This design was run with a modified .lib file in place of the original IHP SG13G2 PDK's. Gate delays, capacitances and power were changed (see the excerpt below), so these are not the results of the original IHP SG13G2. The PDK's .lef, .gds and wire RC files are unchanged.

===== config.mk =====
export PLATFORM = ihp-sg13g2
export DESIGN_NAME = rename_alloc_stage
export DESIGN_NICKNAME = d
export VERILOG_FILES = /design/src/rtl/rename_alloc_stage.sv
export SDC_FILE = /design/constraint.sdc
export NUM_CORES = 1
export LEC_CHECK = 0
export BUFFER_PORTS_ARGS = -buffer_cell sg13g2_buf_2
export CAP_MARGIN = 10
export CORE_ASPECT_RATIO = 0.9
export CORE_MARGIN = 20
export CORE_UTILIZATION = 60
export DETAILED_ROUTE_END_ITERATION = 10
export LIB_FILES = /design/modified/sg13g2_stdcell_typ_1p20V_25C.lib
export MAX_ROUTING_LAYER = Metal4
export PLACE_DENSITY = 0.82
export SLEW_MARGIN = 25
export SYNTH_ARGS = -nofsm -noshare
export SYNTH_HDL_FRONTEND = slang
export SYNTH_SLANG_ARGS = --single-unit
export TNS_END_PERCENT = 30

===== constraint.sdc =====
create_clock -name clk -period 2.5 [get_ports clk]
set_input_delay 0.25 -clock clk [delete_from_list [all_inputs] [get_ports clk]]
set_output_delay 0.25 -clock clk [all_outputs]
set_load 0.01 [all_outputs]

===== src/rtl/rename_alloc_stage.sv =====
// Decode-to-rename stage: allocates up to WIDTH physical registers per group from a
// circular free list, takes back retired registers, and rewinds on branch shootdown.
module rename_alloc_stage #(
  parameter int WIDTH             = 2,
  parameter int NUM_PREGS         = 64,
  parameter int NUM_AREGS         = 32,
  parameter int MAX_PREDICT_DEPTH = 4,
  localparam int D  = NUM_PREGS - NUM_AREGS,
  localparam int PB = $clog2(NUM_PREGS),
  localparam int TB = (MAX_PREDICT_DEPTH > 1) ? $clog2(MAX_PREDICT_DEPTH) : 1,
  localparam int DB = $clog2(D),
  localparam int PW = DB + 1
) (
  input  logic                  clk,
  input  logic                  reset,
  input  logic                  in_valid,
  output logic                  in_ready,
  input  logic [WIDTH-1:0]      in_need,
  input  logic                  in_ckpt,
  input  logic [TB-1:0]         in_ckpt_tag,
  output logic                  out_valid,
  input  logic                  out_ready,
  output logic [WIDTH*PB-1:0]   out_preg,
  output logic [WIDTH-1:0]      out_preg_valid,
  input  logic [WIDTH-1:0]      free_valid,
  input  logic [WIDTH*PB-1:0]   free_preg,
  input  logic                  shootdown,
  input  logic [TB-1:0]         shootdown_tag,
  output logic [PW-1:0]         num_free
);

  logic [PB-1:0]                fifo_q [D];
  logic [PW-1:0]                head_q, head_d, tail_q, tail_d;
  logic [PW-1:0]                num_free_q, num_free_d;
  logic [MAX_PREDICT_DEPTH-1:0] ckpt_valid_q;
  logic [PW-1:0]                ckpt_head_q [MAX_PREDICT_DEPTH];
  logic                         out_valid_q;
  logic [WIDTH*PB-1:0]          out_preg_q;
  logic [WIDTH-1:0]             out_pv_q;

  logic [PW-1:0]                n_alloc, n_free;
  logic [PW-1:0]                alloc_ptr [WIDTH];
  logic [PW-1:0]                free_ptr  [WIDTH];
  logic [WIDTH*PB-1:0]          alloc_preg;
  logic                         accept, sd_hit;

  // Number of set bits of v strictly below lane lim (lim = WIDTH gives the full count).
  function automatic logic [PW-1:0] popcnt_below(input logic [WIDTH-1:0] v, input int lim);
    logic [PW-1:0] c;
    c = '0;
    for (int i = 0; i < WIDTH; i++)
      if (i < lim && v[i]) c = c + PW'(1);
    return c;
  endfunction

  always_comb begin
    n_alloc    = popcnt_below(in_need, WIDTH);
    n_free     = popcnt_below(free_valid, WIDTH);
    in_ready   = !shootdown && (!out_valid_q || out_ready) && (num_free_q >= n_alloc);
    accept     = in_valid && in_ready;
    sd_hit     = shootdown && ckpt_valid_q[shootdown_tag];
    alloc_preg = '0;
    for (int i = 0; i < WIDTH; i++) begin
      alloc_ptr[i] = head_q + popcnt_below(in_need, i);
      free_ptr[i]  = tail_q + popcnt_below(free_valid, i);
      if (in_need[i]) alloc_preg[i*PB +: PB] = fifo_q[alloc_ptr[i][DB-1:0]];
    end

    if (sd_hit)      head_d = ckpt_head_q[shootdown_tag];
    else if (accept) head_d = head_q + n_alloc;
    else             head_d = head_q;
    tail_d     = tail_q + n_free;
    num_free_d = tail_d - head_d;
  end

  always_ff @(posedge clk) begin
    if (reset) begin
      for (int k = 0; k < D; k++) fifo_q[k] <= PB'(NUM_AREGS + k);
      head_q       <= '0;
      tail_q       <= PW'(D);
      num_free_q   <= PW'(D);
      ckpt_valid_q <= '0;
      for (int t = 0; t < MAX_PREDICT_DEPTH; t++) ckpt_head_q[t] <= '0;
      out_valid_q  <= 1'b0;
      out_preg_q   <= '0;
      out_pv_q     <= '0;
    end else begin
      for (int i = 0; i < WIDTH; i++)
        if (free_valid[i]) fifo_q[free_ptr[i][DB-1:0]] <= free_preg[i*PB +: PB];
      head_q     <= head_d;
      tail_q     <= tail_d;
      num_free_q <= num_free_d;

      // accept implies !shootdown, so checkpoint write and invalidate never collide
      if (accept && in_ckpt) begin
        ckpt_head_q[in_ckpt_tag]  <= head_q + n_alloc;
        ckpt_valid_q[in_ckpt_tag] <= 1'b1;
      end else if (sd_hit) begin
        ckpt_valid_q[shootdown_tag] <= 1'b0;
      end

      if (accept) begin
        out_valid_q <= 1'b1;
        out_preg_q  <= alloc_preg;
        out_pv_q    <= in_need;
      end else if (shootdown || out_ready) begin
        out_valid_q <= 1'b0;
      end
    end
  end

  always_ff @(posedge clk) begin
    if (!reset)
      assert (int'(num_free_q) + int'(n_free) - (accept ? int'(n_alloc) : 0) <= D)
        else $error("free list overflow: more registers returned than the list holds");
  end

  assign out_valid      = out_valid_q;
  assign out_preg       = out_preg_q;
  assign out_preg_valid = out_pv_q;
  assign num_free       = num_free_q;

endmodule


===== ihp-sg13g2_excerpts/config.mk =====
# Excerpt of ihp-sg13g2/config.mk
# A value set with ?= is a default, which the design's own settings replace.
export DONT_USE_CELLS += \
sg13g2_lgcp_1 \
sg13g2_sighold \
sg13g2_slgcp_1 \
sg13g2_dfrbp_2
export IO_PLACER_V ?= Metal2
export IO_PLACER_H ?= Metal3
export MIN_ROUTING_LAYER    ?= Metal2
export MAX_ROUTING_LAYER    ?= Metal5

===== ihp-sg13g2_excerpts/tech.lef =====
# Excerpt of ihp-sg13g2/lef/sg13g2_tech.lef
LAYER Metal2
  TYPE ROUTING ;
  DIRECTION VERTICAL ;
  PITCH 0.48 ;
  WIDTH 0.20 ;
END Metal2
LAYER Metal3
  TYPE ROUTING ;
  DIRECTION HORIZONTAL ;
  PITCH 0.42 ;
  WIDTH 0.20 ;
END Metal3
LAYER Metal4
  TYPE ROUTING ;
  DIRECTION VERTICAL ;
  PITCH 0.48 ;
  WIDTH 0.20 ;
END Metal4
LAYER Metal5
  TYPE ROUTING ;
  DIRECTION HORIZONTAL ;
  PITCH 0.42 ;
  WIDTH 0.20 ;
END Metal5
# Excerpt of ihp-sg13g2/lef/sg13g2_stdcell.lef
SITE CoreSite
  CLASS CORE ;
  SIZE 0.48 BY 3.78 ;
END CoreSite

===== ihp-sg13g2_excerpts/setRC.tcl =====
# Excerpt of ihp-sg13g2/setRC.tcl
# kohm/um and pF/um, for estimates until the routed wires are extracted.
set_layer_rc -layer Metal2 -resistance 2.53519E-03 -capacitance 1.69121E-04
set_layer_rc -layer Metal3 -resistance 1.54329E-03 -capacitance 1.82832E-04
set_layer_rc -layer Metal4 -resistance 6.31424E-04 -capacitance 1.66454E-04
set_layer_rc -layer Metal5 -resistance 6.84051E-04 -capacitance 8.57431E-05
set_wire_rc -signal -resistance 2.07259E-03 -capacitance 1.73072E-04
set_wire_rc -clock -resistance 2.48603E-03 -capacitance 1.44812E-04

===== ihp-sg13g2_excerpts/modified/cells.lib =====
/* Modified .lib (not the original IHP SG13G2 values) */
/* An excerpt, not the whole library; the values are the modified ones that the flow read. Cells:
   for some kinds of gate, the type with the most total area after synthesis of the first run. It
   also covers part of the worst setup path after synthesis of the first run. Delay tables are given
   for some arcs of that path, cut to the rows and columns near its slews and loads. Where several
   tables fit an arc's edges, the slowest sets its delay; tables that set no delay on this path are
   left out. The other tables are samples, cut to their first index points. Everything else is left
   out. */
/* /design/modified/sg13g2_stdcell_typ_1p20V_25C.lib (modified) */
library (sg13g2_stdcell_typ_1p20V_25C) {
  delay_model : table_lookup;
  capacitive_load_unit (1,pf);
  leakage_power_unit : "1pW";
  time_unit : "1ns";
  voltage_unit : "1V";
  input_threshold_pct_fall : 50;
  input_threshold_pct_rise : 50;
  nom_voltage : 1.2;
  output_threshold_pct_fall : 50;
  output_threshold_pct_rise : 50;
  slew_lower_threshold_pct_fall : 20;
  slew_lower_threshold_pct_rise : 20;
  slew_upper_threshold_pct_fall : 80;
  slew_upper_threshold_pct_rise : 80;
  power_lut_template (POWER_7x7ds1) {
    variable_1 : input_transition_time;
    variable_2 : total_output_net_capacitance;
  }
  lu_table_template (TIMING_DELAY_7x7ds1) {
    variable_1 : input_net_transition;
    variable_2 : total_output_net_capacitance;
  }
  power_lut_template (passive_POWER_7x1ds1) {
    variable_1 : input_transition_time;
  }
  cell (sg13g2_a21o_1) {
    area : 12.7008;
    pin (X) {
      direction : "output";
      function : "((A1*A2)+B1)";
      max_capacitance : 0.3;
      timing () {
        related_pin : "B1";
        timing_sense : positive_unate;
        timing_type : combinational;
        when : "(A1 * !A2)";
        cell_fall (TIMING_DELAY_7x7ds1) {
          index_1 ("0.0186, 0.0966, 0.174");
          index_2 ("0.001, 0.0234");
          values ( \
            "0.0928444, 0.159396", \
            "0.126227, 0.193161", \
            "0.150543, 0.219042" \
          );
        }
      }
    }
    pin (A1) {
      direction : "input";
      capacitance : 0.00250017;
    }
    pin (A2) {
      direction : "input";
      capacitance : 0.00258275;
    }
    pin (B1) {
      direction : "input";
      capacitance : 0.0024211;
    }
  }
  cell (sg13g2_a221oi_1) {
    area : 14.5152;
    cell_leakage_power : 280.984;
    pin (Y) {
      direction : "output";
      function : "!((A1*A2)+(B1*B2)+C1)";
      max_capacitance : 0.3;
      internal_power () {
        related_pin : "C1";
        rise_power (POWER_7x7ds1) {
          index_1 ("0.0186, 0.0966, 0.174");
          index_2 ("0.001, 0.0234, 0.039");
          values ( \
            "0.00405965, 0.00440003, 0.00440117", \
            "0.00390357, 0.0041397, 0.00417738", \
            "0.0040502, 0.00414509, 0.00411256" \
          );
        }
      }
    }
    pin (A1) {
      direction : "input";
      capacitance : 0.00272923;
    }
    pin (A2) {
      direction : "input";
      capacitance : 0.00276227;
    }
    pin (B1) {
      direction : "input";
      capacitance : 0.00269057;
    }
    pin (B2) {
      direction : "input";
      capacitance : 0.00277894;
    }
    pin (C1) {
      direction : "input";
      capacitance : 0.00262743;
    }
  }
  cell (sg13g2_and2_1) {
    area : 9.072;
    cell_leakage_power : 249.074;
    pin (X) {
      direction : "output";
      function : "(A*B)";
      max_capacitance : 0.3;
      timing () {
        related_pin : "B";
        timing_sense : positive_unate;
        timing_type : combinational;
        cell_rise (TIMING_DELAY_7x7ds1) {
          index_1 ("0.174, 0.3294");
          index_2 ("0.001, 0.0234");
          values ( \
            "0.0884592, 0.139457", \
            "0.11035, 0.163165" \
          );
        }
      }
    }
    pin (A) {
      direction : "input";
      capacitance : 0.00269511;
    }
    pin (B) {
      direction : "input";
      capacitance : 0.00268829;
    }
  }
  cell (sg13g2_buf_1) {
    area : 7.2576;
    cell_leakage_power : 220.634;
    pin (X) {
      direction : "output";
      function : "A";
      max_capacitance : 0.3;
    }
    pin (A) {
      direction : "input";
      capacitance : 0.00224076;
    }
  }
  cell (sg13g2_buf_8) {
    area : 23.5872;
    pin (X) {
      direction : "output";
      function : "A";
      max_capacitance : 2.4;
      timing () {
        related_pin : "A";
        timing_sense : positive_unate;
        timing_type : combinational;
        cell_rise (TIMING_DELAY_7x7ds1) {
          index_1 ("0.0186, 0.0966");
          index_2 ("0.001, 0.1872");
          values ( \
            "0.0413441, 0.0952461", \
            "0.0693221, 0.124094" \
          );
        }
      }
    }
    pin (A) {
      direction : "input";
      capacitance : 0.00848012;
    }
  }
  cell (sg13g2_dfrbpq_1) {
    area : 48.9888;
    cell_leakage_power : 505.411;
    pin (Q) {
      direction : "output";
      function : "IQ";
      max_capacitance : 0.3;
      timing () {
        related_pin : "CLK";
        timing_sense : non_unate;
        timing_type : rising_edge;
        cell_rise (TIMING_DELAY_7x7ds1) {
          index_1 ("0.0186, 0.0966");
          index_2 ("0.001, 0.0234");
          values ( \
            "0.171943, 0.243712", \
            "0.213271, 0.285672" \
          );
        }
      }
    }
    pin (CLK) {
      direction : "input";
      capacitance : 0.00290816;
      internal_power () {
        rise_power (passive_POWER_7x1ds1) {
          index_1 ("0.0186, 0.0966, 0.174");
          values ( \
            "0.0133666, 0.0128992, 0.0129311" \
          );
        }
      }
    }
    pin (D) {
      direction : "input";
      capacitance : 0.0014906;
    }
    pin (RESET_B) {
      direction : "input";
      capacitance : 0.00534099;
    }
    ff (IQ,IQN) {
      clear : "RESET_B'";
      clocked_on : "CLK";
      next_state : "D";
    }
  }
  cell (sg13g2_inv_1) {
    area : 5.4432;
    cell_leakage_power : 88.2045;
    pin (Y) {
      direction : "output";
      function : "!(A)";
      max_capacitance : 0.3;
      timing () {
        related_pin : "A";
        timing_sense : negative_unate;
        timing_type : combinational;
        cell_rise (TIMING_DELAY_7x7ds1) {
          index_1 ("0.0186, 0.0966, 0.174");
          index_2 ("0.001, 0.0234");
          values ( \
            "0.0146009, 0.0602768", \
            "0.0282817, 0.0904391", \
            "0.0351161, 0.114331" \
          );
        }
      }
    }
    pin (A) {
      direction : "input";
      capacitance : 0.00283878;
    }
  }
  cell (sg13g2_mux2_2) {
    area : 19.9584;
    pin (X) {
      direction : "output";
      function : "(!S*A0)+(S*A1)";
      max_capacitance : 0.6;
      timing () {
        related_pin : "S";
        timing_sense : positive_unate;
        timing_type : combinational;
        when : "(!A0 * A1)";
        cell_fall (TIMING_DELAY_7x7ds1) {
          index_1 ("0.0186, 0.0966");
          index_2 ("0.001, 0.0468");
          values ( \
            "0.126772, 0.203936", \
            "0.157564, 0.234723" \
          );
        }
      }
    }
    pin (A0) {
      direction : "input";
      capacitance : 0.00357598;
    }
    pin (A1) {
      direction : "input";
      capacitance : 0.0037091;
    }
    pin (S) {
      direction : "input";
      capacitance : 0.00650441;
    }
  }
  cell (sg13g2_mux4_1) {
    area : 38.1024;
    cell_leakage_power : 892.752;
    pin (X) {
      direction : "output";
      function : "(A0*(!S0*!S1))+(A1*(S0*!S1))+(A2*(!S0*S1))+(A3*(S0*S1))";
      max_capacitance : 0.3;
      internal_power () {
        related_pin : "S1";
        rise_power (POWER_7x7ds1) {
          index_1 ("0.0186, 0.0966");
          index_2 ("0.001, 0.0234, 0.039");
          values ( \
            "0.00661846, 0.00688475, 0.00692542", \
            "0.00687958, 0.00720212, 0.0072233" \
          );
        }
      }
    }
    pin (A0) {
      direction : "input";
      capacitance : 0.0035893;
    }
    pin (A1) {
      direction : "input";
      capacitance : 0.00356006;
    }
    pin (A2) {
      direction : "input";
      capacitance : 0.00358755;
    }
    pin (A3) {
      direction : "input";
      capacitance : 0.00366722;
    }
    pin (S0) {
      direction : "input";
      capacitance : 0.0106409;
    }
    pin (S1) {
      direction : "input";
      capacitance : 0.00647328;
    }
  }
  cell (sg13g2_nand2_1) {
    area : 7.2576;
    cell_leakage_power : 168.178;
    pin (Y) {
      direction : "output";
      function : "!(A*B)";
      max_capacitance : 0.3;
      timing () {
        related_pin : "A";
        timing_sense : negative_unate;
        timing_type : combinational;
        cell_rise (TIMING_DELAY_7x7ds1) {
          index_1 ("0.0186, 0.0966, 0.174");
          index_2 ("0.001, 0.0234, 0.039");
          values ( \
            "0.0186288, 0.0712254, 0.106679", \
            "0.0358386, 0.106201, 0.142919", \
            "0.044427, 0.133913, 0.175016" \
          );
        }
      }
    }
    pin (A) {
      direction : "input";
      capacitance : 0.00352083;
    }
    pin (B) {
      direction : "input";
      capacitance : 0.00363331;
    }
  }
  cell (sg13g2_nor2b_1) {
    area : 9.072;
    cell_leakage_power : 147.192;
    pin (Y) {
      direction : "output";
      function : "!(A+!B_N)";
      max_capacitance : 0.3;
    }
    pin (A) {
      direction : "input";
      capacitance : 0.00295271;
    }
    pin (B_N) {
      direction : "input";
      capacitance : 0.00228859;
    }
  }
  cell (sg13g2_nor4_2) {
    area : 21.7728;
    pin (Y) {
      direction : "output";
      function : "!(A+B+C+D)";
      max_capacitance : 0.6;
      timing () {
        related_pin : "B";
        timing_sense : negative_unate;
        timing_type : combinational;
        cell_rise (TIMING_DELAY_7x7ds1) {
          index_1 ("0.0186, 0.0966");
          index_2 ("0.001, 0.0468");
          values ( \
            "0.10853, 0.388833", \
            "0.134407, 0.416066" \
          );
        }
      }
    }
    pin (A) {
      direction : "input";
      capacitance : 0.00581647;
    }
    pin (B) {
      direction : "input";
      capacitance : 0.00577433;
    }
    pin (C) {
      direction : "input";
      capacitance : 0.00572878;
    }
    pin (D) {
      direction : "input";
      capacitance : 0.00558931;
    }
  }
  cell (sg13g2_o21ai_1) {
    area : 9.072;
    cell_leakage_power : 210.222;
    pin (Y) {
      direction : "output";
      function : "!((A1+A2)*B1)";
      max_capacitance : 0.3;
      timing () {
        related_pin : "A1";
        timing_sense : negative_unate;
        timing_type : combinational;
        cell_fall (TIMING_DELAY_7x7ds1) {
          index_1 ("0.0186, 0.0966");
          index_2 ("0.001, 0.0234, 0.039");
          values ( \
            "0.0393913, 0.120176, 0.175182", \
            "0.0622304, 0.150072, 0.205475" \
          );
        }
      }
    }
    pin (A1) {
      direction : "input";
      capacitance : 0.0043493;
    }
    pin (A2) {
      direction : "input";
      capacitance : 0.00430937;
    }
    pin (B1) {
      direction : "input";
      capacitance : 0.00414042;
    }
  }
  cell (sg13g2_or2_1) {
    area : 9.072;
    cell_leakage_power : 171.194;
    pin (X) {
      direction : "output";
      function : "(A+B)";
      max_capacitance : 0.3;
    }
    pin (A) {
      direction : "input";
      capacitance : 0.00266625;
    }
    pin (B) {
      direction : "input";
      capacitance : 0.00248089;
    }
  }
  cell (sg13g2_or4_1) {
    area : 14.5152;
    pin (X) {
      direction : "output";
      function : "(A+B+C+D)";
      max_capacitance : 0.3;
      timing () {
        related_pin : "B";
        timing_sense : positive_unate;
        timing_type : combinational;
        cell_fall (TIMING_DELAY_7x7ds1) {
          index_1 ("0.0186, 0.0966");
          index_2 ("0.001, 0.0234");
          values ( \
            "0.184951, 0.273623", \
            "0.212008, 0.30084" \
          );
        }
      }
    }
    pin (A) {
      direction : "input";
      capacitance : 0.00279488;
    }
    pin (B) {
      direction : "input";
      capacitance : 0.00269692;
    }
    pin (C) {
      direction : "input";
      capacitance : 0.00266154;
    }
    pin (D) {
      direction : "input";
      capacitance : 0.00257287;
    }
  }
  cell (sg13g2_tiehi) {
    area : 7.2576;
    cell_leakage_power : 60.3887;
    pin (L_HI) {
      direction : "output";
      function : "1";
    }
  }
  cell (sg13g2_xnor2_1) {
    area : 14.5152;
    cell_leakage_power : 186.976;
    pin (Y) {
      direction : "output";
      function : "!(A^B)";
      max_capacitance : 0.3;
      timing () {
        related_pin : "A";
        timing_sense : non_unate;
        timing_type : combinational;
        cell_rise (TIMING_DELAY_7x7ds1) {
          index_1 ("0.0186, 0.0966");
          index_2 ("0.001, 0.0234");
          values ( \
            "0.0402531, 0.137947", \
            "0.060634, 0.161751" \
          );
        }
      }
    }
    pin (A) {
      direction : "input";
      capacitance : 0.00539692;
    }
    pin (B) {
      direction : "input";
      capacitance : 0.00488478;
    }
  }
}

The following results are with the modified .lib, not the original.
Yosys cells after proc, flatten, opt, wreduce, memory -nomap -nowiden

Memory sizes are Yosys's and may differ from the RTL's. A register that Yosys moved wholly into a read port is not among the register bits.
Cells that the tools add are included.

Flip-flop bits (word level): 37
RAM bits: 216
Bits of input ports: 26
Word-level logic and storage cells: 79
Memories: 2

$add $sub $neg: 7
Magnitude comparators: 5
Mux-type cells: 39
Bitwise gates (word level): 3
Reduce and logical (&&, ||, !) cells: 16

Memories:

| memory      | depth | width | rd ports | clocked after memory_dff | write ports | RTL line | text |
|---|---|---|---|---|---|---|---|
| fifo_q      | 32    | 6     | 2        | 1                        | 32          | 32       | `logic [PB-1:0] fifo_q [D];` |
| ckpt_head_q | 4     | 6     | 1        | 0                        | 4           | 36       | `logic [PW-1:0] ckpt_head_q [MAX_PREDICT_DEPTH];` |

Operators with widths:

| kind                                                               | count |
|---|---|
| two-way mux 6 bit                                                  | 9 |
| two-way mux 1 bit                                                  | 21 |
| OR reduction 6 bit                                                 | 3 |
| two-way mux 5 bit                                                  | 3 |
| adder 6 x 1 -> 6 bit (second input constant)                       | 2 |
| adder 6 bit                                                        | 2 |
| adder 5 bit                                                        | 2 |
| two-way mux 4 bit                                                  | 2 |
| logical AND 1 bit                                                  | 7 |
| greater-or-equal comparator 6 bit                                  | 1 |
| < comparator 2 x 3 -> 1 bit (second input constant)                | 2 |
| subtractor 6 bit                                                   | 1 |
| bitwise AND 4 bit                                                  | 1 |
| demux 1 bit (select 2 bit)                                         | 2 |
| greater-or-equal comparator 2 x 1 -> 1 bit (second input constant) | 2 |
| inverter 4 bit                                                     | 1 |
| bitwise OR 4 bit                                                   | 1 |
| nonzero test 2 bit                                                 | 2 |
| binary-select mux 1 bit (select 2 bit)                             | 1 |
| zero test 1 bit                                                    | 2 |
| logical OR 1 bit                                                   | 2 |
| two-way mux 2 bit                                                  | 1 |

Longest topological paths before layout

Gate-level depths: netlist of the first run.

Depth after elaboration: 12
Gate-level depth with buffers: 14
Depth with buffers taken out: 10

Worst setup path before layout of the first run

No wires, ideal clock.

Kind: input -> register
Start point: in in_need[0]
End point: reg num_free_q[5] (netlist: num_free[5])
Setup time: 0.149 ns
Arrival time: 1.629 ns
Data required time: 2.351 ns
Slack: 0.722 ns
Stages on the path: 14
Buffers on the path: 4
Cell sequence: buf_8 nor2_1 buf_2 or4_1 a21o_1 mux2_2 a22oi_1 a221oi_1 buf_4 a221oi_1 and2_1 buf_8 o21ai_1 nor4_2

Longest elaborated chain between the ends: 9
Elaborated cells on any way between the ends: 10
Classes of those cells: 3 x add/sub; 1 x order compare; 4 x mux; 2 x reduce/logical

RTL lines:

| what                              | RTL line | text |
|---|---|---|
| start: declaration                | 18       | `input logic [WIDTH-1:0] in_need,` |
| two-way mux 1 bit (*)             | 52       | `if (i < lim && v[i]) c = c + PW'(1);` |
| adder 6 x 1 -> 6 bit              | 52       |  |
| two-way mux 6 bit (*)             | 52       |  |
| greater-or-equal comparator 6 bit | 59       | `in_ready = !shootdown && (!out_valid_q \|\| out_ready) && (num_free_q >= n_alloc);` |
| logical AND 1 bit                 | 59       |  |
| logical AND 1 bit                 | 60       | `accept = in_valid && in_ready;` |
| two-way mux 6 bit (*)             | 70       | `else if (accept) head_d = head_q + n_alloc;` |
| two-way mux 6 bit (*)             | 69       | `if (sd_hit) head_d = ckpt_head_q[shootdown_tag];` |
| subtractor 6 bit (*)              | 73       | `num_free_d = tail_d - head_d;` |
| end signal: assignment            | 81       | `num_free_q <= PW'(D);` |
| end signal: assignment            | 92       | `num_free_q <= num_free_d;` |
| end: declaration                  | 34       | `logic [PW-1:0] num_free_q, num_free_d;` |

Every way passes the cells marked *; elsewhere a longest branch is shown, timed or not.
A chain may end at the register's enable or synchronous reset.

Use of the excerpt's cells after synthesis of the first run

Instances and area:

| cell type        | count | area (um^2) |
|---|---|---|
| dfrbpq_1         | 253   | 12,394.2 |
| mux4_1           | 113   | 4,305.6 |
| a221oi_1         | 116   | 1,683.8 |
| nand2_1          | 217   | 1,574.9 |
| buf_1            | 164   | 1,190.2 |
| nor2b_1          | 111   | 1,007.0 |
| o21ai_1          | 54    | 489.9 |
| xnor2_1          | 23    | 333.8 |
| inv_1            | 41    | 223.2 |
| and2_1           | 19    | 172.4 |
| or2_1            | 10    | 90.7 |
| buf_8            | 3     | 70.8 |
| nor4_2           | 3     | 65.3 |
| a21o_1           | 2     | 25.4 |
| mux2_2           | 1     | 20.0 |
| or4_1            | 1     | 14.5 |
| tiehi            | 1     | 7.3 |
| other types (23) | 454   | 4,573.8 |
| total            | 1,586 | 28,242.6 |

Cell delays on the worst setup path before layout of the first run

No wires, ideal clock.

Kind: input -> register
Input arrival: 0.2500 ns

Arc by arc:

| cell type | timing arc | edge in and out | slew at the input (ns) | fanout | load (pF) | cell delay (ns) |
|---|---|---|---|---|---|---|
| buf_8     | A to X     | rise to rise    | 0.0000                 | 10     | 0.0372    | 0.0451 |
| nor2_1    | A to Y     | rise to fall    | 0.0230                 | 1      | 0.0026    | 0.0309 |
| buf_2     | A to X     | fall to fall    | 0.0204                 | 6      | 0.0238    | 0.0685 |
| or4_1     | B to X     | fall to fall    | 0.0361                 | 2      | 0.0050    | 0.2066 |
| a21o_1    | B1 to X    | fall to fall    | 0.0493                 | 2      | 0.0095    | 0.1313 |
| mux2_2    | S to X     | fall to fall    | 0.0480                 | 4      | 0.0134    | 0.1592 |
| a22oi_1   | A1 to Y    | fall to rise    | 0.0514                 | 1      | 0.0027    | 0.0782 |
| a221oi_1  | C1 to Y    | rise to fall    | 0.0686                 | 1      | 0.0035    | 0.0500 |
| buf_4     | A to X     | fall to fall    | 0.0733                 | 5      | 0.0178    | 0.0743 |
| a221oi_1  | B2 to Y    | fall to rise    | 0.0225                 | 3      | 0.0103    | 0.1976 |
| and2_1    | B to X     | rise to rise    | 0.2025                 | 1      | 0.0086    | 0.1099 |
| buf_8     | A to X     | rise to rise    | 0.0374                 | 4      | 0.0129    | 0.0515 |
| o21ai_1   | A1 to Y    | rise to fall    | 0.0155                 | 1      | 0.0058    | 0.0557 |
| nor4_2    | B to Y     | fall to rise    | 0.0453                 | 1      | 0.0015    | 0.1203 |

Arrival time: 1.6294 ns
Data required time: 2.3511 ns
Slack: 0.7217 ns

The following results are with the modified .lib, not the original.
==> flow_summary_export.csv, run 1 <==
group,metric,value,unit
power_and_ir_drop,p_leak,1290,nW
sta,post-route-period-util,0.879,
sta,fin_tns_setup,0,ns
clock_tree,htree_levels,3,
setup_path,critPathMaxStageDelay,0.35,ns
yosys,synth-seq-cells,253,
yosys,synth_area,0.0282,mm^2
floorplan,die_h,246,um
setup_path,cp.arrival,2.27,ns
yosys,yosysTopAreaCell,"dfrbpq_1",
sta,slew_violations,0,
drt,dr_wl_metal4,7140,um
cells_and_area,multiInputGateArea,0.0140,mm^2
placed_design,gp_congestion,0.681,
drt,first_iter_violations,1593,
grt,grt_pass1_wl,109000,um
setup_path,start_kind,"register",
drt,wl_per_cell,37.2,um
grt,track_usage,0.194,
floorplan,dieArea,0.0661,mm^2
clock_tree,cts_resized,0,
sta,min_period,2.20,ns
drt,metal3WireLength,32200,um
grt,grt_max_degree,9,
clock_tree,cts-root-buf,"buf_8",
drt,drt_first_pass_iters,6,
clock_tree,clk_path_buf_depth,3,
drt,drc_errors,0,
yosys,synthXorXnorAreaFrac,0.0159,
clock_tree,cts_tree,"built",
floorplan,boundaryPins,48,
setup_path,critPathCaptureType,"register",
yosys,synth_comb_area_leader,"simple AND/OR/NAND/NOR gates",
outcome,status,"completed",
power_and_ir_drop,power_density,329,mW/mm^2
grt,grt_pass1_vias,13900,
cells_and_area,diodes,0,
placed_design,dp_cells,1891,
floorplan,start_util,0.617,
drt,routed_wl,72000,um
setup_path,crit_family,"buffers and inverters",
cells_and_area,drive_gt1_frac,0.0579,
setup_path,crit_slowest_cell,"buf_1",
clock_tree,clk_latency,0.21,ns
sta,fin_worst_skew,0.00396,ns
grt,grt_overflow,0,
clock_tree,clk_pin_slew,0.02,ns
sta,relSlewSlack,0.771,
sta,tightest_slew,0.574,ns
yosys,synth_mux_area_frac,0.173,
min_path,worstHoldPathType,"in2reg",
placed_design,numPortBuffers,47,
yosys,synth_compound_area_frac,0.129,
cells_and_area,fin_util,0.702,
drt,viasPerCell,7.46,
yosys,yosysWarnings,1,
clock_tree,hold_buffers,0,
setup_path,crit_fanout,8,
setup_path,critPathKind,"reg2reg",
sta,setup_viol,0,
clock_tree,numCtsBuffers,41,
cells_and_area,synthToLayoutAreaGrowth,13.7,%
floorplan,core,0.0458,mm^2
yosys,ys_types,40,
sta,fmax,455,MHz
yosys,ys_seq_area_frac,0.439,
floorplan,die_w,269,um
setup_path,cp.buffers_inverters,3,
yosys,syn_inst,1586,
sta,finalHoldViolCount,0,
placed_design,dp_hpwl,55400,um
job,drv_cap,0,
cells_and_area,fill_cells,2014,
grt,antenna_found_initial,0,
floorplan,num_tap_cells,0,
power_and_ir_drop,ir_worst_vdd,4760,uV
sta,drv_fanout,0,
yosys,synth_top_area_frac,0.439,
clock_tree,cts_setup_buffers,0,
drt,wl_metal2,32700,um
sta,timing.final.ws_setup,0.303,ns
drt,route.antenna.remaining_nets,0,
clock_tree,cts_sinks,253,
setup_path,path_common_cell,"buf_1",
setup_path,crit_chain,"buf_1 > buf_1 > buf_1 > mux4_1 > mux4_1 > mux2_1 > a22oi_1 > nor2_1",
yosys,avgSynthCellArea,17.8,um^2
sta,fin_hold_ws,0.190,ns
setup_path,required,2.57,ns
yosys,ys_top_cells_by_area,"dfrbpq_1 44%, mux4_1 15%, a221oi_1 6.0%",
floorplan,rows,53,
drt,routed-via-count,14413,
placed_design,dp_slack,0.256,ns
sta,rsz0062_at_grt,"false",
cells_and_area,final_cells,1933,
yosys,synth_ff_type,"dfrbpq_1",
cells_and_area,seq_area,0.0124,mm^2
yosys,synthSimpleGateAreaFrac,0.178,
cells_and_area,final_nets,1960,
==> routing by layer <==
| layer | part of all wire | vias to the layer above | track usage |
|---|---|---|---|
| Metal1 | - | 6514 | - |
| Metal3 | 0.45 | 1012 | 0.220 |
| Metal2 | 0.45 | 6887 | 0.344 |
| Metal4 | 0.099 | 0 | 0.0115 |
| Metal5 | 0 | - | - |
==> flip-flops by register name (all words and copies together) (netlist names) <==
name            flops
ckpt_head_q        24
ckpt_valid_q        4
fifo_q            192
head_q              6
num_free            6
out_preg           12
out_preg_valid      2
out_valid           1
tail_q              6
==> per-stage QoR <==
step / total power [mW] / area [um^2]
3_3_place_gp: 7.61 / 30400
5_1_grt: 10.8 / 32100
4_1_cts: 10.5 / 32100
3_5_place_dp: 7.64 / 30400
6_report: 10.6 / 32100
2_1_floorplan: 7.35 / 30100
==> worst reg2reg max path: stages (launching register included) <==
cell	delay (ns)
dfrbpq_1	0.34
buf_1	0.22
buf_1	0.29
buf_1	0.35
mux4_1	0.32
mux4_1	0.22
mux2_1	0.15
a22oi_1	0.10
nor2_1	0.06
==> placed cells by master (no fill, tap or decap), drive strengths merged, types with 7 or more instances in the layout <==
master,count
mux4,113
a22oi,104
a21oi,33
tiehi,253
nor2b,113
a221oi,116
nand2,218
or2,10
xor2,8
o21ai,54
nand3,17
nand2b,17
buf,294
xnor2,23
inv,42
nor2,127
dfrbpq,253
mux2,32
and2,19
nor3,58
nand4,7
==> cell type report <==
class                           count  share of cell area
Inverter                           42             0.00729
Multi-Input combinational cell   1091               0.436
Tie cell                          253              0.0572
Timing Repair Buffer              252              0.0609
Clock buffer                       42              0.0525
Sequential cell                   253               0.386
==> synthesized netlist by cell type (2+ instances only) <==
library cell / number
or3_1: 4
nor3_1: 55
nand4_1: 7
a21oi_2: 2
a22oi_1: 104
a221oi_1: 116
a21oi_1: 31
nand3b_1: 6
nor3_2: 3
buf_8: 3
buf_1: 164
mux2_1: 31
nand2b_1: 17
nor4_2: 3
nor2_1: 125
inv_1: 41
nor4_1: 2
mux4_1: 113
and4_1: 3
xnor2_1: 23
nand2_1: 217
nand3_1: 17
nor2_2: 2
nor2b_1: 111
buf_2: 28
a21o_1: 2
and2_1: 19
o21ai_1: 54
dfrbpq_1: 253
or2_1: 10
buf_4: 3
xor2_1: 8
nor2b_2: 2
==> power breakdown <==
| part | total (mW) | switching [mW] | internal [mW] |
|---|---|---|---|
| Clock | 2.91 | 1.21 | 1.71 |
| Sequential | 6.55 | 0.0646 | 6.49 |
| Combinational | 1.09 | 0.636 | 0.452 |
| Total | 10.6 | 1.91 | 8.65 |
==> final timing paths <==
check	from	to	slack, ns	cells past startpoint
worst min register to register	fifo_q[22][0]	fifo_q[22][0]	0.30	2
worst min-delay path	reset	head_q[1]	0.19	2
worst max-delay path	head_q[2]	out_preg[5]	0.30	8
worst max register to register	head_q[2]	out_preg[5]	0.30	8
==> cells by family (layout without fill, tap and decap cells) <==
group / Yosys count / count (layout)
AO/OA/AOI/OAI: 309 / 309
XOR/XNOR: 31 / 31
multiplexers: 145 / 145
other: 1 / 253
flip-flops: 253 / 253
AND/OR/NAND/NOR: 606 / 606
buffers and inverters: 241 / 336
No activity file was read; power rests on OpenSTA's default activity.
==> run 2: changes to the inputs <==
Settings changed: CORE_ASPECT_RATIO 0.9 to 1.75.
The following results are with the modified .lib, not the original.
==> flow_summary_export.csv, run 2 (synthesis results as in run 1) <==
group,metric,value,unit
job,drv_cap,0,
floorplan,die_w,204,um
placed_design,dp_slack,0.233,ns
clock_tree,clk_pin_slew,0.02,ns
setup_path,cp.arrival,2.26,ns
clock_tree,numCtsBuffers,41,
clock_tree,cts_resized,0,
floorplan,boundaryPins,48,
grt,grt_pass1_wl,107000,um
drt,first_iter_violations,1556,
grt,grt_overflow,0,
sta,setup_viol,0,
sta,drv_fanout,0,
cells_and_area,seq_area,0.0124,mm^2
sta,slew_violations,0,
setup_path,critPathCaptureType,"register",
grt,track_usage,0.198,
sta,fmax,446,MHz
floorplan,start_util,0.609,
clock_tree,clk_latency,0.18,ns
cells_and_area,largest-register,"fifo_q",
drt,drt_first_pass_iters,5,
sta,timing.final.ws_setup,0.258,ns
power_and_ir_drop,switching_share,0.180,
drt,routed_wl,73100,um
drt,metal3WireLength,25800,um
clock_tree,cts_setup_buffers,0,
drt,viasPerCell,7.68,
min_path,worstHoldPathType,"in2reg",
cells_and_area,multiInputGateArea,0.0140,mm^2
cells_and_area,largest_reg_flops,192,
placed_design,dp_hpwl,57000,um
cells_and_area,final_nets,1954,
sta,min_period,2.24,ns
clock_tree,cts-root-buf,"buf_16",
floorplan,core,0.0464,mm^2
drt,wl_metal2,33800,um
grt,antenna_found_initial,0,
drt,wl_per_cell,37.9,um
setup_path,crit_fanout,8,
power_and_ir_drop,pwr-share-clk,0.292,
sta,finalHoldViolCount,0,
floorplan,rows,75,
drt,drc_errors,0,
setup_path,start_kind,"register",
power_and_ir_drop,power.switching,1.94,mW
cells_and_area,fill_cells,2070,
sta,fin_worst_skew,0.00623,ns
sta,tightest_slew,0.559,ns
setup_path,crit_slowest_cell,"a21oi_1",
power_and_ir_drop,power_density,335,mW/mm^2
sta,rsz0062_at_grt,"false",
grt,grt_max_degree,9,
power_and_ir_drop,p_leak,1320,nW
power_and_ir_drop,ir_worst_vdd,4460,uV
setup_path,crit_chain,"nor2b_1 > o21ai_1 > a21oi_1 > a221oi_1 > nor3_1 > buf_1 > a21oi_1 > a221oi_1 > and2_1 > o21ai_1 > nor4_2",
cells_and_area,drive_gt1_frac,0.0597,
cells_and_area,fin_util,0.695,
placed_design,numPortBuffers,47,
cells_and_area,diodes,0,
floorplan,die_h,327,um
floorplan,dieArea,0.0667,mm^2
cells_and_area,synthToLayoutAreaGrowth,14.2,%
clock_tree,cts_sinks,253,
power_and_ir_drop,p_seq_frac,0.607,
drt,dr_wl_metal4,13500,um
clock_tree,cts_tree,"built",
setup_path,critPathMaxStageDelay,0.30,ns
power_and_ir_drop,combPwrFrac,0.101,
grt,grt_pass1_vias,13544,
sta,relSlewSlack,0.777,
setup_path,critPathKind,"reg2reg",
drt,routed-via-count,14805,
clock_tree,clk_path_buf_depth,3,
floorplan,num_tap_cells,0,
clock_tree,htree_levels,3,
drt,route.antenna.remaining_nets,0,
setup_path,required,2.52,ns
sta,fin_tns_setup,0,ns
placed_design,gp_congestion,0.721,
outcome,status,"completed",
cells_and_area,most-common-layout-cells,"253 x dfrbpq_1, 253 x tiehi, 217 x nand2_1, 188 x buf_1, 125 x nor2_1",
sta,post-route-period-util,0.897,
power_and_ir_drop,intPower,8.85,mW
clock_tree,hold_buffers,0,
## run 2: changes by cell type in the layout (fill, tap and decap cells not counted)
| cell | change |
|---|---|
| buf_1 | -9 |
| buf_16 | +9 |
| buf_8 | -9 |
| buf_2 | +5 |
| buf_4 | -2 |
## run 2: final timing paths
path	start	end	slack [ns]	cells past startpoint
worst max-delay path	num_free[0]	num_free[5]	0.26	11
worst min register to register	fifo_q[18][0]	fifo_q[18][0]	0.29	2
worst max register to register	num_free[0]	num_free[5]	0.26	11
worst min-delay path	reset	head_q[2]	0.25	2
## run 2: final cells by class
cell class / instances / share of cell area
Tie cell: 253 / 0.0569
Inverter: 42 / 0.00726
Timing Repair Buffer: 246 / 0.0591
Sequential cell: 253 / 0.384
Multi-Input combinational cell: 1091 / 0.434
Clock buffer: 42 / 0.0584
## run 2: power by group through the flow
stage,Sequential [mW],Clock (mW),Combinational [mW]
finish,6.55,3.16,1.09
floorplan,6.56,0,0.782
global route,6.56,3.29,1.15
detailed placement,6.59,0,1.05
CTS,6.55,3.15,1.06
global placement,6.58,0,1.04
## run 2: worst max-delay path: cells and delay by family (launching register included)
kind,cells,cell delay [ns]
AOI/OAI and AO/OA,6,1.01
and+or+nand+nor,4,0.65
DFF,1,0.25
buffers and inverters,1,0.16
## run 2: per-layer routing
| metal | vias to the layer above | global-route usage | share of wire |
|---|---|---|---|
| Metal1 | 6520 | - | - |
| Metal4 | 0 | 0.0438 | 0.18 |
| Metal3 | 1362 | 0.170 | 0.35 |
| Metal2 | 6923 | 0.389 | 0.46 |
| Metal5 | - | - | 0 |
## run 2: through the flow
stage          area (um^2)  cells  hold WS, ns  total power, mW
2_1_floorplan        30100   1838        0.274             7.35
6_report             32300   1927        0.252             10.8
3_5_place_dp         30400   1885        0.292             7.64
3_3_place_gp         30400   1885        0.289             7.62
5_1_grt              32300   1927        0.228             11.0
4_1_cts              32300   1927        0.223             10.8
==> run 3: changes to the inputs <==
--- a/config.mk
+++ b/config.mk
@@ -19,3 +19,3 @@
 export SYNTH_HDL_FRONTEND = slang
 export SYNTH_SLANG_ARGS = --single-unit
-export TNS_END_PERCENT = 30
+export TNS_END_PERCENT = 100
==> constraint.sdc (replaced) <==
create_clock -name clk -period 2.5 [get_ports clk]
set_input_delay 0 -clock clk [delete_from_list [all_inputs] [get_ports clk]]
set_output_delay 0 -clock clk [all_outputs]
set_load 0.01 [all_outputs]
The following results are with the modified .lib, not the original.
==> flow_summary_export.csv, run 3 (synthesis results as in run 1) <==
group,metric,value,unit
sta,timing.final.ws_setup,0.315,ns
clock_tree,cts_setup_buffers,0,
drt,drc_errors,0,
setup_path,critPathKind,"reg2reg",
setup_path,start_kind,"register",
cells_and_area,seq_area,0.0124,mm^2
sta,setup_viol,0,
sta,min_period,2.19,ns
drt,metal3WireLength,25600,um
power_and_ir_drop,ir_worst_vdd,4810,uV
clock_tree,cts-root-buf,"buf_16",
sta,relSlewSlack,0.734,
power_and_ir_drop,combPwrFrac,0.101,
grt,gr-usage-metal2,0.379,
clock_tree,clk_path_buf_depth,3,
grt,grt_use_metal4,0.0567,
cells_and_area,drive_gt1_frac,0.0597,
drt,wl_metal2,34200,um
floorplan,start_util,0.609,
clock_tree,cts_tree,"built",
floorplan,boundaryPins,48,
grt,grt_pass1_wl,107000,um
cells_and_area,fill_cells,2071,
floorplan,rows,75,
sta,fin_worst_skew,0.00574,ns
power_and_ir_drop,switching_share,0.181,
power_and_ir_drop,power_density,336,mW/mm^2
power_and_ir_drop,power.switching,1.95,mW
sta,finalHoldViolCount,0,
power_and_ir_drop,pwr-share-clk,0.293,
cells_and_area,final_nets,1936,
clock_tree,clk_latency,0.19,ns
cells_and_area,largest-register,"fifo_q",
power_and_ir_drop,p_seq_frac,0.606,
sta,rsz0062_at_grt,"false",
setup_path,crit_fanout,8,
setup_path,critPathMaxStageDelay,0.37,ns
drt,dr_wl_metal4,13900,um
drt,route.antenna.remaining_nets,0,
grt,antenna_found_initial,0,
clock_tree,numCtsBuffers,41,
setup_path,required,2.54,ns
setup_path,cp.buffers_inverters,2,
drt,viasPerCell,7.63,
setup_path,crit_chain,"mux4_1 > nand2_2 > buf_1 > buf_1 > nor2_2 > nor2_2 > a21oi_2 > a221oi_1 > nand2_1 > mux2_1 > or3_1 > a21oi_1",
grt,grtUsagemetal3,0.169,
placed_design,dp_slack,0.379,ns
setup_path,crit_family,"simple AND/OR/NAND/NOR gates",
drt,routed_wl,73700,um
cells_and_area,final_cells,1909,
placed_design,dp_cells,1865,
grt,grt_max_degree,9,
sta,tightest_slew,0.667,ns
floorplan,die_w,204,um
sta,fin_tns_setup,0,ns
min_path,worstHoldPathType,"in2reg",
drt,wl_per_cell,38.6,um
setup_path,crit_slowest_cell,"a221oi_1",
clock_tree,htree_levels,3,
sta,drv_fanout,0,
floorplan,die_h,327,um
drt,drt_first_pass_iters,5,
drt,first_iter_violations,1780,
clock_tree,hold_buffers,2,
cells_and_area,multiInputGateArea,0.0140,mm^2
outcome,status,"completed",
grt,track_usage,0.199,
grt,grt_overflow,0,
cells_and_area,most-common-layout-cells,"253 x dfrbpq_1, 253 x tiehi, 217 x nand2_1, 169 x buf_1, 125 x nor2_1",
cells_and_area,largest_reg_flops,192,
drt,routed-via-count,14572,
placed_design,dp_hpwl,57800,um
sta,post-route-period-util,0.874,
sta,fmax,458,MHz
job,drv_cap,0,
power_and_ir_drop,p_leak,1330,nW
floorplan,num_tap_cells,0,
clock_tree,cts_sinks,253,
cells_and_area,fin_util,0.692,
grt,gr-max-usage-layer,"Metal2",
sta,fin_hold_ws,0.0376,ns
cells_and_area,diodes,0,
cells_and_area,synthToLayoutAreaGrowth,13.8,%
sta,slew_violations,0,
power_and_ir_drop,intPower,8.85,mW
floorplan,dieArea,0.0667,mm^2
setup_path,critPathCaptureType,"register",
clock_tree,clk_pin_slew,0.02,ns
placed_design,numPortBuffers,47,
grt,grt_pass1_vias,13519,
placed_design,gp_congestion,0.703,
setup_path,cp.arrival,2.22,ns
floorplan,core,0.0464,mm^2
clock_tree,cts_resized,0,
[run 3: cell count changes in the layout (fill, tap and decap cells not counted), sizes merged]
cell / before / now
buf: 288 / 268
dlygate4sd3: 0 / 2
[run 3: final timing paths]
path	from	endpoint	slack, ns	depth (start not counted)
worst max register to register	ckpt_valid_q[3]	num_free[3]	0.31	12
worst min register to register	fifo_q[22][0]	fifo_q[22][0]	0.30	2
worst max-delay path	ckpt_valid_q[3]	num_free[3]	0.31	12
worst min-delay path	out_ready	out_valid	0.04	4
[run 3: area by class of cell]
| class | instances | share of cell area |
|---|---|---|
| Clock buffer | 42 | 0.0586 |
| Inverter | 42 | 0.00728 |
| Multi-Input combinational cell | 1091 | 0.436 |
| Sequential cell | 253 | 0.386 |
| Tie cell | 253 | 0.0571 |
| Timing Repair Buffer | 228 | 0.0553 |
[run 3: power by group through the flow]
stage,sequential (mW),clock [mW],combinational [mW]
finish,6.55,3.16,1.09
global route,6.55,3.28,1.15
CTS,6.55,3.14,1.07
detailed placement,6.58,0,1.06
global placement,6.58,0,1.04
floorplan,6.56,0,0.782
[run 3: routing by layer]
layer / vias to the layer above / share of wire
Metal1: 6473 / -
Metal2: 6788 / 0.46
Metal3: 1311 / 0.35
Metal4: 0 / 0.19
Metal5: - / 0
[run 3: tightest hold or removal path: stages]
cell      delay [ns]
buf_2           0.04
nor2b_2         0.04
nand2b_1        0.03
a21oi_1         0.06
[run 3: per-stage QoR]
step / area [um^2] / total power [mW]
floorplan: 30100 / 7.35
global placement: 30200 / 7.62
detailed placement: 30200 / 7.64
CTS: 32100 / 10.8
global route: 32100 / 11.0
finish: 32100 / 10.8
